**src/rtl/fir_sample_pacer.sv**
```systemverilog
// Sample source for the fir_filter input side: a host-written FIFO drained one
// sample per (gap+1) cycles as input_data + input_data_flag. Optional FIR_PACER_COUNT_EN adds sample_count.
module fir_sample_pacer #(
  parameter int DATA_WIDTH = 8,
  parameter int DEPTH      = 16,
  parameter int GAP_WIDTH  = 8
) (
  input  logic                         clk,
  input  logic                         rst,
  input  logic [DATA_WIDTH-1:0]        wr_data,
  input  logic                         wr_en,
  output logic                         wr_full,
  output logic [$clog2(DEPTH):0]       wr_level,
  input  logic [GAP_WIDTH-1:0]         gap,
  input  logic                         start,
  input  logic                         stop,
  output logic                         busy,
  output logic [DATA_WIDTH-1:0]        input_data,
  output logic                         input_data_flag,
`ifdef FIR_PACER_COUNT_EN
  output logic [15:0]                  sample_count,
`endif
  output logic                         underrun
);

  localparam int AW = $clog2(DEPTH);
  localparam int LW = AW + 1;

  typedef enum logic [1:0] {S_IDLE, S_EMIT, S_WAIT} state_t;

  state_t                state, state_next;
  logic [GAP_WIDTH-1:0]  cnt, cnt_next, gap_r;
  logic                  gap_load, underrun_next;

  logic [DATA_WIDTH-1:0] mem [DEPTH];
  logic [AW-1:0]         wr_ptr, rd_ptr;
  logic [LW-1:0]         level_next;
  logic [DATA_WIDTH-1:0] last_r;
  logic                  push, pop;

  assign push = wr_en && !wr_full;
  assign pop  = (state == S_EMIT);

  always_comb begin
    level_next = wr_level;
    if (push && !pop)      level_next = wr_level + LW'(1);
    else if (!push && pop) level_next = wr_level - LW'(1);
  end

  // Emission decisions use the post-edge occupancy, so a sample written in the
  // same cycle already counts as available for the next EMIT.
  always_comb begin
    state_next    = state;
    cnt_next      = cnt;
    gap_load      = 1'b0;
    underrun_next = 1'b0;
    case (state)
      S_IDLE: begin
        if (start && !stop && level_next != '0) begin
          state_next = S_EMIT;
          gap_load   = 1'b1;
        end
      end
      S_EMIT: begin
        if (stop) begin
          state_next = S_IDLE;
        end else if (gap_r != '0) begin
          state_next = S_WAIT;
          cnt_next   = gap_r - GAP_WIDTH'(1);
        end else if (level_next != '0) begin
          state_next = S_EMIT;
        end else begin
          state_next    = S_IDLE;
          underrun_next = 1'b1;
        end
      end
      S_WAIT: begin
        if (stop) begin
          state_next = S_IDLE;
        end else if (cnt != '0) begin
          cnt_next = cnt - GAP_WIDTH'(1);
        end else if (level_next != '0) begin
          state_next = S_EMIT;
        end else begin
          state_next    = S_IDLE;
          underrun_next = 1'b1;
        end
      end
      default: state_next = S_IDLE;
    endcase
  end

  always_ff @(posedge clk) begin
    if (rst) begin
      state    <= S_IDLE;
      cnt      <= '0;
      gap_r    <= '0;
      underrun <= 1'b0;
      wr_ptr   <= '0;
      rd_ptr   <= '0;
      wr_level <= '0;
      wr_full  <= 1'b0;
      last_r   <= '0;
    end else begin
      state    <= state_next;
      cnt      <= cnt_next;
      underrun <= underrun_next;
      if (gap_load) gap_r <= gap;
      if (push) wr_ptr <= wr_ptr + AW'(1);
      if (pop) begin
        rd_ptr <= rd_ptr + AW'(1);
        last_r <= mem[rd_ptr];
      end
      wr_level <= level_next;
      wr_full  <= (level_next == LW'(DEPTH));
    end
  end

  always_ff @(posedge clk) begin
    if (push) mem[wr_ptr] <= wr_data;
  end

  // The head is presented during the flag cycle itself; last_r holds it afterwards.
  assign input_data_flag = (state == S_EMIT);
  assign input_data      = input_data_flag ? mem[rd_ptr] : last_r;
  assign busy            = (state != S_IDLE);

`ifdef FIR_PACER_COUNT_EN
  always_ff @(posedge clk) begin
    if (rst)      sample_count <= '0;
    else if (pop) sample_count <= sample_count + 16'd1;
  end
`endif

endmodule
```
**config.mk**
```make
export PLATFORM = ihp-sg13g2
export DESIGN_NAME = fir_sample_pacer
export DESIGN_NICKNAME = d
export VERILOG_FILES = /design/src/rtl/fir_sample_pacer.sv
export SDC_FILE = /design/constraint.sdc
export NUM_CORES = 1
export LEC_CHECK = 0
export ABC_AREA = 1
export ABC_CLOCK_PERIOD_IN_PS = 1700
export BUFFER_PORTS_ARGS = -buffer_cell sg13g2_buf_2
export CORE_MARGIN = 22
export CORE_UTILIZATION = 55
export DETAILED_ROUTE_END_ITERATION = 8
export PLACE_DENSITY = 0.75
export SYNTH_ARGS = -nofsm -noshare
export SYNTH_HDL_FRONTEND = slang
export SYNTH_SLANG_ARGS = --single-unit
```
**constraint.sdc**
```tcl
create_clock -name clk -period 1.7 [get_ports clk]
set_input_delay 0.17 -clock clk [delete_from_list [all_inputs] [get_ports clk]]
set_output_delay 0.17 -clock clk [all_outputs]
set_load 0.05 [all_outputs]
```
==> flow_summary.ini, run 1 <==
[synthesis]
yosysTopAreaCell = dfrbpq_1
yosysMostFrequentCell = nand2_1
synth_top_area_share_pct = 55.6
ys_seq_area_share_pct = 55.6
synth_cell_type_count = 30
ys.flop_type = dfrbpq_1
ys_warn_count = 1
syn_inst = 981
synth.area.top_cells = dfrbpq_1 56%, o21ai_1 11%, nand2_1 11%
ys_top_cells_by_count = 230 x nand2_1, 187 x o21ai_1, 173 x dfrbpq_1
avgSynthCellArea_um2 = 15.5
ys_seq_elements = 173
syn_area_um2 = 15200

[clock_tree]
cts-root-buf = buf_8
cts_tree = built
cts_max_level = 5
clk_latency_ns = 0.38
cts_buffer_depth = 3
clock_sinks = 173
clk_pin_slew_ns = 0.03
numCtsBuffers = 49

[sta]
fmaxAchievable_ghz = 0.553
drv_fanout = 1
period_share_pct = 106
tightest_slew_ns = 0.287
maxSlewHeadroom_pct = 88.5
fin_ws_ns = -0.109
rsz0062_at_grt = yes
period_minus_slack_ns = 1.81
finalMaxSlewViolations = 0
finalSetupViolations = 8
hold_violations = 0
clock_skew_ns = 0.00688

[placement]
port_buffers = 37
gp_congestion = 0.485
dp_cells = 1239
hpwl_um = 22600

[power]
p_sw_mw = 2.74
leakagePower_nw = 586
pwr-share-seq_pct = 50.5
power.internal_mw = 9.80
comb_power_share_pct = 16.2
pwr-share-clk_pct = 33.3
power.density_nw_per_um2 = 625
p_total_mw = 12.5
ir_drop_mv = 7.83
sw_frac_of_total_pct = 21.8

[flow_run]
maxCapViolCount = 0

[floorplanning]
taps = 0
die_h_um = 210
initial_utilization_pct = 56.4
die_width_um = 210
die_area_um2 = 44300
coreArea_um2 = 27000
num_rows = 43
pin_count = 38

[finish]
synthToLayoutAreaGrowth_pct = 31.7
instances_no_fill = 1345
n_antenna_cell = 0
nNetsFinal = 1355
fin_util_pct = 74.3
drive_above_1_share_pct = 13.2

[worst_setup_path]
crit_slowest_cell = a21o_2
startpoint_type = flip-flop
cp_slowest_stage_delay_ns = 0.23
crit_chain = inv_4 > buf_16 > buf_16 > o21ai_1 > a21oi_1 > o21ai_1 > nand3_1 > a21o_2 > nand2_2 > buf_8
critical_path_required_ns = 1.53
cp.arrival_ns = 1.64
critical_path_class = flip-flop to output port
end_kind = output port
worstPathMaxFanout = 8

[global_route]
grt_use_total_pct = 9.66
grt_pass1_vias = 7668
antenna_found_initial = 0
grt_start_max_net_pins = 17
grt_first_pass_wirelength_um = 49500
overflow = 0

[drt]
dr.pass1.iters = 5
drc = 0
drt_iter0_markers = 479
wire_per_inst_um = 24.1
ant_nets = 0
vias = 7778
totalWireLength_um = 32400
avgViaCountPerCell = 5.78

[status]
status = finished, violations left
violations = fanout limit, setup timing

[worst_hold_path]
min_path_type = input pin to flip-flop
worst max-delay path, delay by kind of cell (launching register included):
family | cells | cell delay [ns]
compound gates | 4 | 0.48
buf+inv | 4 | 0.31
simple gates | 2 | 0.26
flops | 1 | 0.21
worst paths after layout:
check             from       endpoint  slack (ns)  cells after the start
max          flip-flop  input_data[6]       -0.11                     10
min reg2reg  mem[0][2]      mem[0][2]        0.29                      2
min               stop       underrun        0.03                      4
max reg2reg  flip-flop      last_r[3]       -0.06                     17
metrics by stage:
stage | instance area [µm²] | TNS (ns) | worst slack, ns | hold WS (ns)
4_1_cts | 19600 | -0.113 | -0.0419 | 0.00270
3_3_place_gp | 17200 | 0 | 0.140 | 0.268
5_1_grt | 20100 | -1.35 | -0.226 | 0.0144
2_1_floorplan | 16500 | 0 | 0.362 | 0.257
6_report | 20100 | -0.383 | -0.109 | 0.0320
3_5_place_dp | 17200 | 0 | 0.107 | 0.281
sequential cells by signal (all words and copies together), names as in the netlist, named ones only:
signal and count:
mem 128, cnt 8, gap_r 8, last_r 8, wr_level 5, rd_ptr 4, wr_ptr 4, state 2
underrun 1, wr_full 1
area by class of cell:
cell class / count / area (µm²)
Fill cell: 1143 / 6930
Multi-Input combinational cell: 670 / 5910
Clock inverter: 13 / 70.8
Inverter: 74 / 430
Clock buffer: 49 / 1500
Sequential cell: 173 / 8480
Tie cell: 173 / 1260
Timing Repair Buffer: 193 / 2410
kinds of logic (layout without fill, tap and decap cells):
family / after synthesis / count (layout) / synth area share [%]
and+or+nand+nor: 346 / 346 / 17.8
AOI/OAI and AO/OA: 316 / 316 / 19.7
DFF: 173 / 173 / 55.6
buffers and inverters: 137 / 329 / 6.07
xor gates and xnor gates: 8 / 8 / 0.762
other: 1 / 173 / 0.0476
per-layer routing:
metal | vias up | global-route usage [%] | wire length, µm
Metal4 | 4 | 0.489 | 1870
Metal2 | 3542 | 24.3 | 16900
Metal5 | - | 0 | 15
Metal1 | 3943 | - | -
Metal3 | 289 | 14.9 | 13700
what timing repair did:
action                                  4_1_cts  5_1_grt
hold buffers                                  3        0
resized for setup                            84       42
setup buffers                                37       14
endpoints found under the hold margin         6        0
pin swaps                                    29       25
endpoints found under the setup margin        8       18
placed cells by master, fill, tap and decap left out, drive strengths merged, types with 5 or more instances in the layout:
master and n:
a221oi 6, inv 87, nand2b 10, nand4 10, a21oi 96, dfrbpq 173, a22oi 5, nand2 233
a21o 22, buf 239, tiehi 173, nor2b 14, xnor2 5, nor3 13, nand3 21, o21ai 187
nor2 39
power groups by stage:
stage / Sequential, mW / Clock (mW) / Combinational [mW]
2_1_floorplan: 6.34 / 0 / 1.20
3_3_place_gp: 6.36 / 0 / 1.62
3_5_place_dp: 6.37 / 0 / 1.65
4_1_cts: 6.33 / 4.19 / 1.87
5_1_grt: 6.37 / 4.38 / 2.23
6_report: 6.33 / 4.18 / 2.03
No activity file was read; power rests on OpenSTA's default activity.
==> run 2: changes to the inputs <==
CORE_MARGIN = not set   (was 22)
CORE_UTILIZATION = 35   (was 55)
PLACE_DENSITY = not set   (was 0.75)
==> run 2 against run 1 <==
  * The flow still finishes with violations (fanout limit, setup timing)
  * Clock power about the same
  * Combinational power fell by 8%
  * Clock skew up 0.0025 ns
  * Critical path depth rose by 2
  * Global-route usage shrank 2.5 points
  * Flip-flop and latch count did not move
  * Sequential power about the same
  * Clock-buffer cell count did not move
  * Highest routed layer is now Metal4
==> flow_summary.ini, run 2 (synthesis results as in run 1) <==
[status]
status = finished, violations left
violations = fanout limit, setup timing

[sta]
finalMaxSlewViolations = 0
finalSetupViolations = 7
tightest_slew_ns = 0.313
fin_setup_tns_ns = -0.932
fin_ws_ns = -0.262
hold_violations = 0
period_share_pct = 115
clock_skew_ns = 0.00942
maxSlewHeadroom_pct = 87.5
period_minus_slack_ns = 1.96
holdWs_ns = 0.0431
fmaxAchievable_ghz = 0.510
drv_fanout = 1
rsz0062_at_grt = yes

[finish]
synthToLayoutAreaGrowth_pct = 30.0
largest_register_ff_count = 128
drive_above_1_share_pct = 13.6
n_antenna_cell = 0
nNetsFinal = 1351
fill_cells = 2494
final_cell_mix = 218 x nand2_1, 187 x o21ai_1, 173 x tiehi, 169 x dfrbpq_1, 98 x buf_1
fin_util_pct = 46.6
layout_commonest_cell = nand2_1
regMostFlops = mem
instances_no_fill = 1341

[worst_setup_path]
critical_path_class = flip-flop to output port
regToRegSetupSlack_ns = -0.18
cp.arrival_ns = 1.79
end_kind = output port
worstPathMaxFanout = 5
startpoint_type = flip-flop
r2r_end = last_r[1]
critical_path_required_ns = 1.53
reg2regPathDepth = 18

[clock_tree]
clk_latency_ns = 0.37
clock_sinks = 173
cts_tree = built
clk_pin_slew_ns = 0.03
cts_max_level = 5
cts-root-buf = buf_8
cts_buffer_depth = 3
numCtsBuffers = 49

[worst_hold_path]
hold_depth = 4
min-delay-start = stop
whs_endpoint = underrun
min_path_type = input pin to flip-flop

[floorplanning]
initial_utilization_pct = 35.8
num_rows = 54
pin_count = 38
taps = 0
coreArea_um2 = 42500
die_area_um2 = 59400
die_h_um = 244
die_width_um = 244

[power]
power.density_nw_per_um2 = 624
comb_power_share_pct = 15.1
sw_frac_of_total_pct = 21.7
power.internal_mw = 9.69
pwr-share-seq_pct = 51.2
p_sw_mw = 2.68
pwr-share-clk_pct = 33.7
leakagePower_nw = 1540
ir_drop_mv = 19.3

[global_route]
grt_use_total_pct = 7.19
grt_start_max_net_pins = 17
grt_first_pass_wirelength_um = 49500
antenna_found_initial = 0
grt_pass1_vias = 7517
overflow = 0

[flow_run]
maxCapViolCount = 0

[drt]
drc = 0
ant_nets = 0
totalWireLength_um = 31500
wire_per_inst_um = 23.5
avgViaCountPerCell = 5.57
vias = 7471
dr.pass1.iters = 4
drt_iter0_markers = 377

[placement]
gp_congestion = 0.448
dp_cells = 1244
port_buffers = 37
dpl_worst_slack_ns = -0.0948
hpwl_um = 23100
==> run 2: power by group through the flow <==
stage	sequential (mW)	combinational, mW	clock, mW
final	6.32	1.87	4.17
after global routing	6.36	2.07	4.40
after CTS	6.33	1.81	4.21
after detailed placement	6.37	1.63	0
after global placement	6.36	1.61	0
after floorplan	6.34	1.20	0
==> run 2: layer usage <==
layer	wire (µm)	track usage, %	share of wire (%)	up-vias
Metal1	-	-	-	3948
Metal5	0	0	0	-
Metal2	16800	17.9	53	3357
Metal4	1120	0.132	3.6	0
Metal3	13500	11.4	43	166
==> run 2: cell type report <==
type                    instances  area (µm²)  area share (%)
multi-input cells             670        5950            30.0
flip-flops and latches        173        8480            42.8
inverters                      74         415            2.10
clock inverters                13        70.8           0.357
repair buffers                189        2130            10.8
clock buffers                  49        1500            7.59
tie cells                     173        1260            6.34
==> run 2: worst max-delay path by stage <==
stage | slack (ns) | endpoint | start | depth (start not counted)
after floorplan | 0.36 | input_data[0] | flip-flop | 9
after global placement | -0.08 | input_data[1] | flip-flop | 11
after detailed placement | -0.09 | input_data[1] | flip-flop | 11
after CTS | -0.19 | input_data[1] | flip-flop | 11
after global routing | -0.38 | input_data[4] | flip-flop | 12
final | -0.26 | input_data[4] | flip-flop | 12
==> run 2: what timing repair did <==
action,in CTS,in global routing
setup buffers,36,7
endpoints found under the hold margin,2,0
setup endpoints to repair,8,18
pin swaps,27,31
gates resized for setup,97,33
hold buffers,2,0
==> run 2: per-stage QoR <==
stage	total power, mW	instance area [µm²]
2_1_floorplan	7.54	16500
3_3_place_gp	7.97	17200
3_5_place_dp	8.00	17200
4_1_cts	12.3	19600
5_1_grt	12.8	19800
6_report	12.4	19800
==> run 2: critical path: stages (launching register included) <==
cell and delay, ns:
dfrbpq_2 0.22, inv_4 0.04, buf_8 0.08, buf_16 0.07, o21ai_1 0.10, a21oi_1 0.06
o21ai_1 0.16, nand3_1 0.18, o21ai_1 0.15, nand2_1 0.12, buf_1 0.10, nand2_2 0.04
buf_8 0.09
==> run 3: changes to the inputs <==
CORE_UTILIZATION = 45   (was 35)
==> run 3 against run 2 <==
  * Sequential share of layout area up 0.15 points
  * Hold slack worse by 0.0091 ns
  * Critical path type is now flip-flop to flip-flop
  * Non-clock buffer count is 10 lower
  * Global-route usage grew 1.3 points
  * The flow still finishes with violations (fanout limit, setup timing)
  * Routed wire length down 2.4%
==> flow_summary.ini, run 3 (synthesis results as in run 1) <==
[power]
comb_power_share_pct = 15.3
leakagePower_nw = 976
pwr-share-seq_pct = 51.1
pwr-share-clk_pct = 33.7
ir_drop_mv = 10.8
power.internal_mw = 9.72
p_sw_mw = 2.67
p_total_mw = 12.4
sw_frac_of_total_pct = 21.5
power.density_nw_per_um2 = 628

[worst_setup_path]
cp_slowest_stage_delay_ns = 0.21
crit_chain = inv_4 > buf_16 > buf_1 > o21ai_1 > a21oi_1 > o21ai_1 > nand3_1 > o21ai_1 > nand2_1 > buf_1 > buf_1 > buf_1 > buf_1 > buf_1 > buf_1 > buf_1 > buf_2 > a21oi_2
end_kind = flip-flop
critical_path_required_ns = 1.95
cpMostUsedCell = buf_1
startpoint_type = flip-flop
crit_slowest_cell = dfrbpq_2
reg2regPathDepth = 18
regToRegSetupSlack_ns = -0.04
worstPathMaxFanout = 6
cp.arrival_ns = 1.99
critical_path_class = flip-flop to flip-flop
r2r_end = last_r[4]

[clock_tree]
numCtsBuffers = 49
clk_latency_ns = 0.37
cts-root-buf = buf_8
cts_buffer_depth = 3
clk_pin_slew_ns = 0.03
cts_tree = built
cts_max_level = 5
clock_sinks = 173

[status]
status = finished, violations left
violations = fanout limit, setup timing

[flow_run]
maxCapViolCount = 0

[sta]
finalMaxSlewViolations = 0
hold_violations = 0
finalSetupViolations = 9
tightest_slew_ns = 0.281
maxSlewHeadroom_pct = 88.8
period_share_pct = 102
drv_fanout = 1
rsz0062_at_grt = yes
fmaxAchievable_ghz = 0.576
fin_ws_ns = -0.0376
clock_skew_ns = 0.00693
period_minus_slack_ns = 1.74
fin_setup_tns_ns = -0.174

[placement]
port_buffers = 37
gp_congestion = 0.438
hpwl_um = 22500
placed_area_um2 = 17100

[drt]
drc = 0
totalWireLength_um = 30700
drt_iter0_markers = 412
ant_nets = 0
dr.pass1.iters = 4
avgViaCountPerCell = 5.65
wire_per_inst_um = 23.1
vias = 7517

[finish]
layout_commonest_cell = nand2_1
design_area_um2 = 19700
drive_above_1_share_pct = 12.7
largest_register_ff_count = 128
register_area_um2 = 8480
fill_cells = 1734
multi_input_area_um2 = 5900
regMostFlops = mem
fin_util_pct = 59.3
synthToLayoutAreaGrowth_pct = 29.6
nNetsFinal = 1341
final_cell_mix = 221 x nand2_1, 187 x o21ai_1, 173 x tiehi, 169 x dfrbpq_1, 95 x buf_1
n_antenna_cell = 0

[global_route]
antenna_found_initial = 0
grt_start_max_net_pins = 17
grt_first_pass_wirelength_um = 47500
overflow = 0
grt_pass1_vias = 7384
grt_use_total_pct = 8.48

[worst_hold_path]
min-delay-start = stop
min_path_type = input pin to flip-flop
whs_endpoint = underrun
hold_depth = 4

[floorplanning]
taps = 0
die_h_um = 219
die_width_um = 219
pin_count = 38
die_area_um2 = 48000
coreArea_um2 = 33300
initial_utilization_pct = 45.8
num_rows = 48
==> run 3: power by group through the flow <==
stage          Sequential [mW]  Clock [mW]  Combinational, mW
2_1_floorplan             6.34           0               1.20
3_3_place_gp              6.37           0               1.62
3_5_place_dp              6.38           0               1.64
4_1_cts                   6.33        4.20               1.78
5_1_grt                   6.36        4.41               2.09
6_report                  6.33        4.17               1.89
==> run 3: how the worst max path moves through the flow <==
| stage | start | end | slack [ns] | cells after the start |
|---|---|---|---|---|
| after floorplan | flip-flop | input_data[0] | 0.36 | 9 |
| after global placement | flip-flop | input_data[6] | 0.14 | 8 |
| after detailed placement | flip-flop | input_data[4] | 0.13 | 12 |
| after CTS | flip-flop | input_data[0] | -0.03 | 8 |
| after global routing | flip-flop | input_data[1] | -0.17 | 11 |
| final | flip-flop | last_r[4] | -0.04 | 18 |
==> run 3: cell type report <==
type | count | share of cell area [%]
tie | 173 | 6.36
sequential | 173 | 43.0
timing repair buffer | 179 | 10.7
inverter | 74 | 2.12
clock inverter | 13 | 0.359
clock buffer | 49 | 7.62
multi-input combinational | 670 | 29.9
==> run 3: per-layer routing <==
layer | share of wire [%] | global-route usage [%] | up-vias | routed length [µm]
Metal5 | 0.029 | 0 | - | 9
Metal4 | 3.8 | 0.349 | 2 | 1170
Metal3 | 43 | 13.3 | 202 | 13100
Metal2 | 53 | 21.2 | 3398 | 16400
Metal1 | - | - | 3915 | -
==> run 3: stage by stage <==
step	hold slack (ns)	cells	setup WS [ns]
after CTS	0.0203	1317	-0.0297
after detailed placement	0.281	1236	0.127
after global routing	0.0221	1331	-0.169
after floorplan	0.257	1153	0.362
after global placement	0.275	1236	0.143
final	0.0340	1331	-0.0376
==> run 3: what timing repair did <==
action,4_1_cts,5_1_grt
hold buffers,1,0
pin swaps,24,27
endpoints found under the setup margin,8,17
hold endpoints to repair,3,0
resized for setup,84,31
setup buffers,18,17
==> run 3: worst max-delay path, delay by kind of cell (launching register included) <==
kind / cells / cell delay (ns)
buffers and inverters: 11 / 0.72
flip-flops: 1 / 0.21
AO/OA/AOI/OAI: 5 / 0.41
AND/OR/NAND/NOR: 2 / 0.26
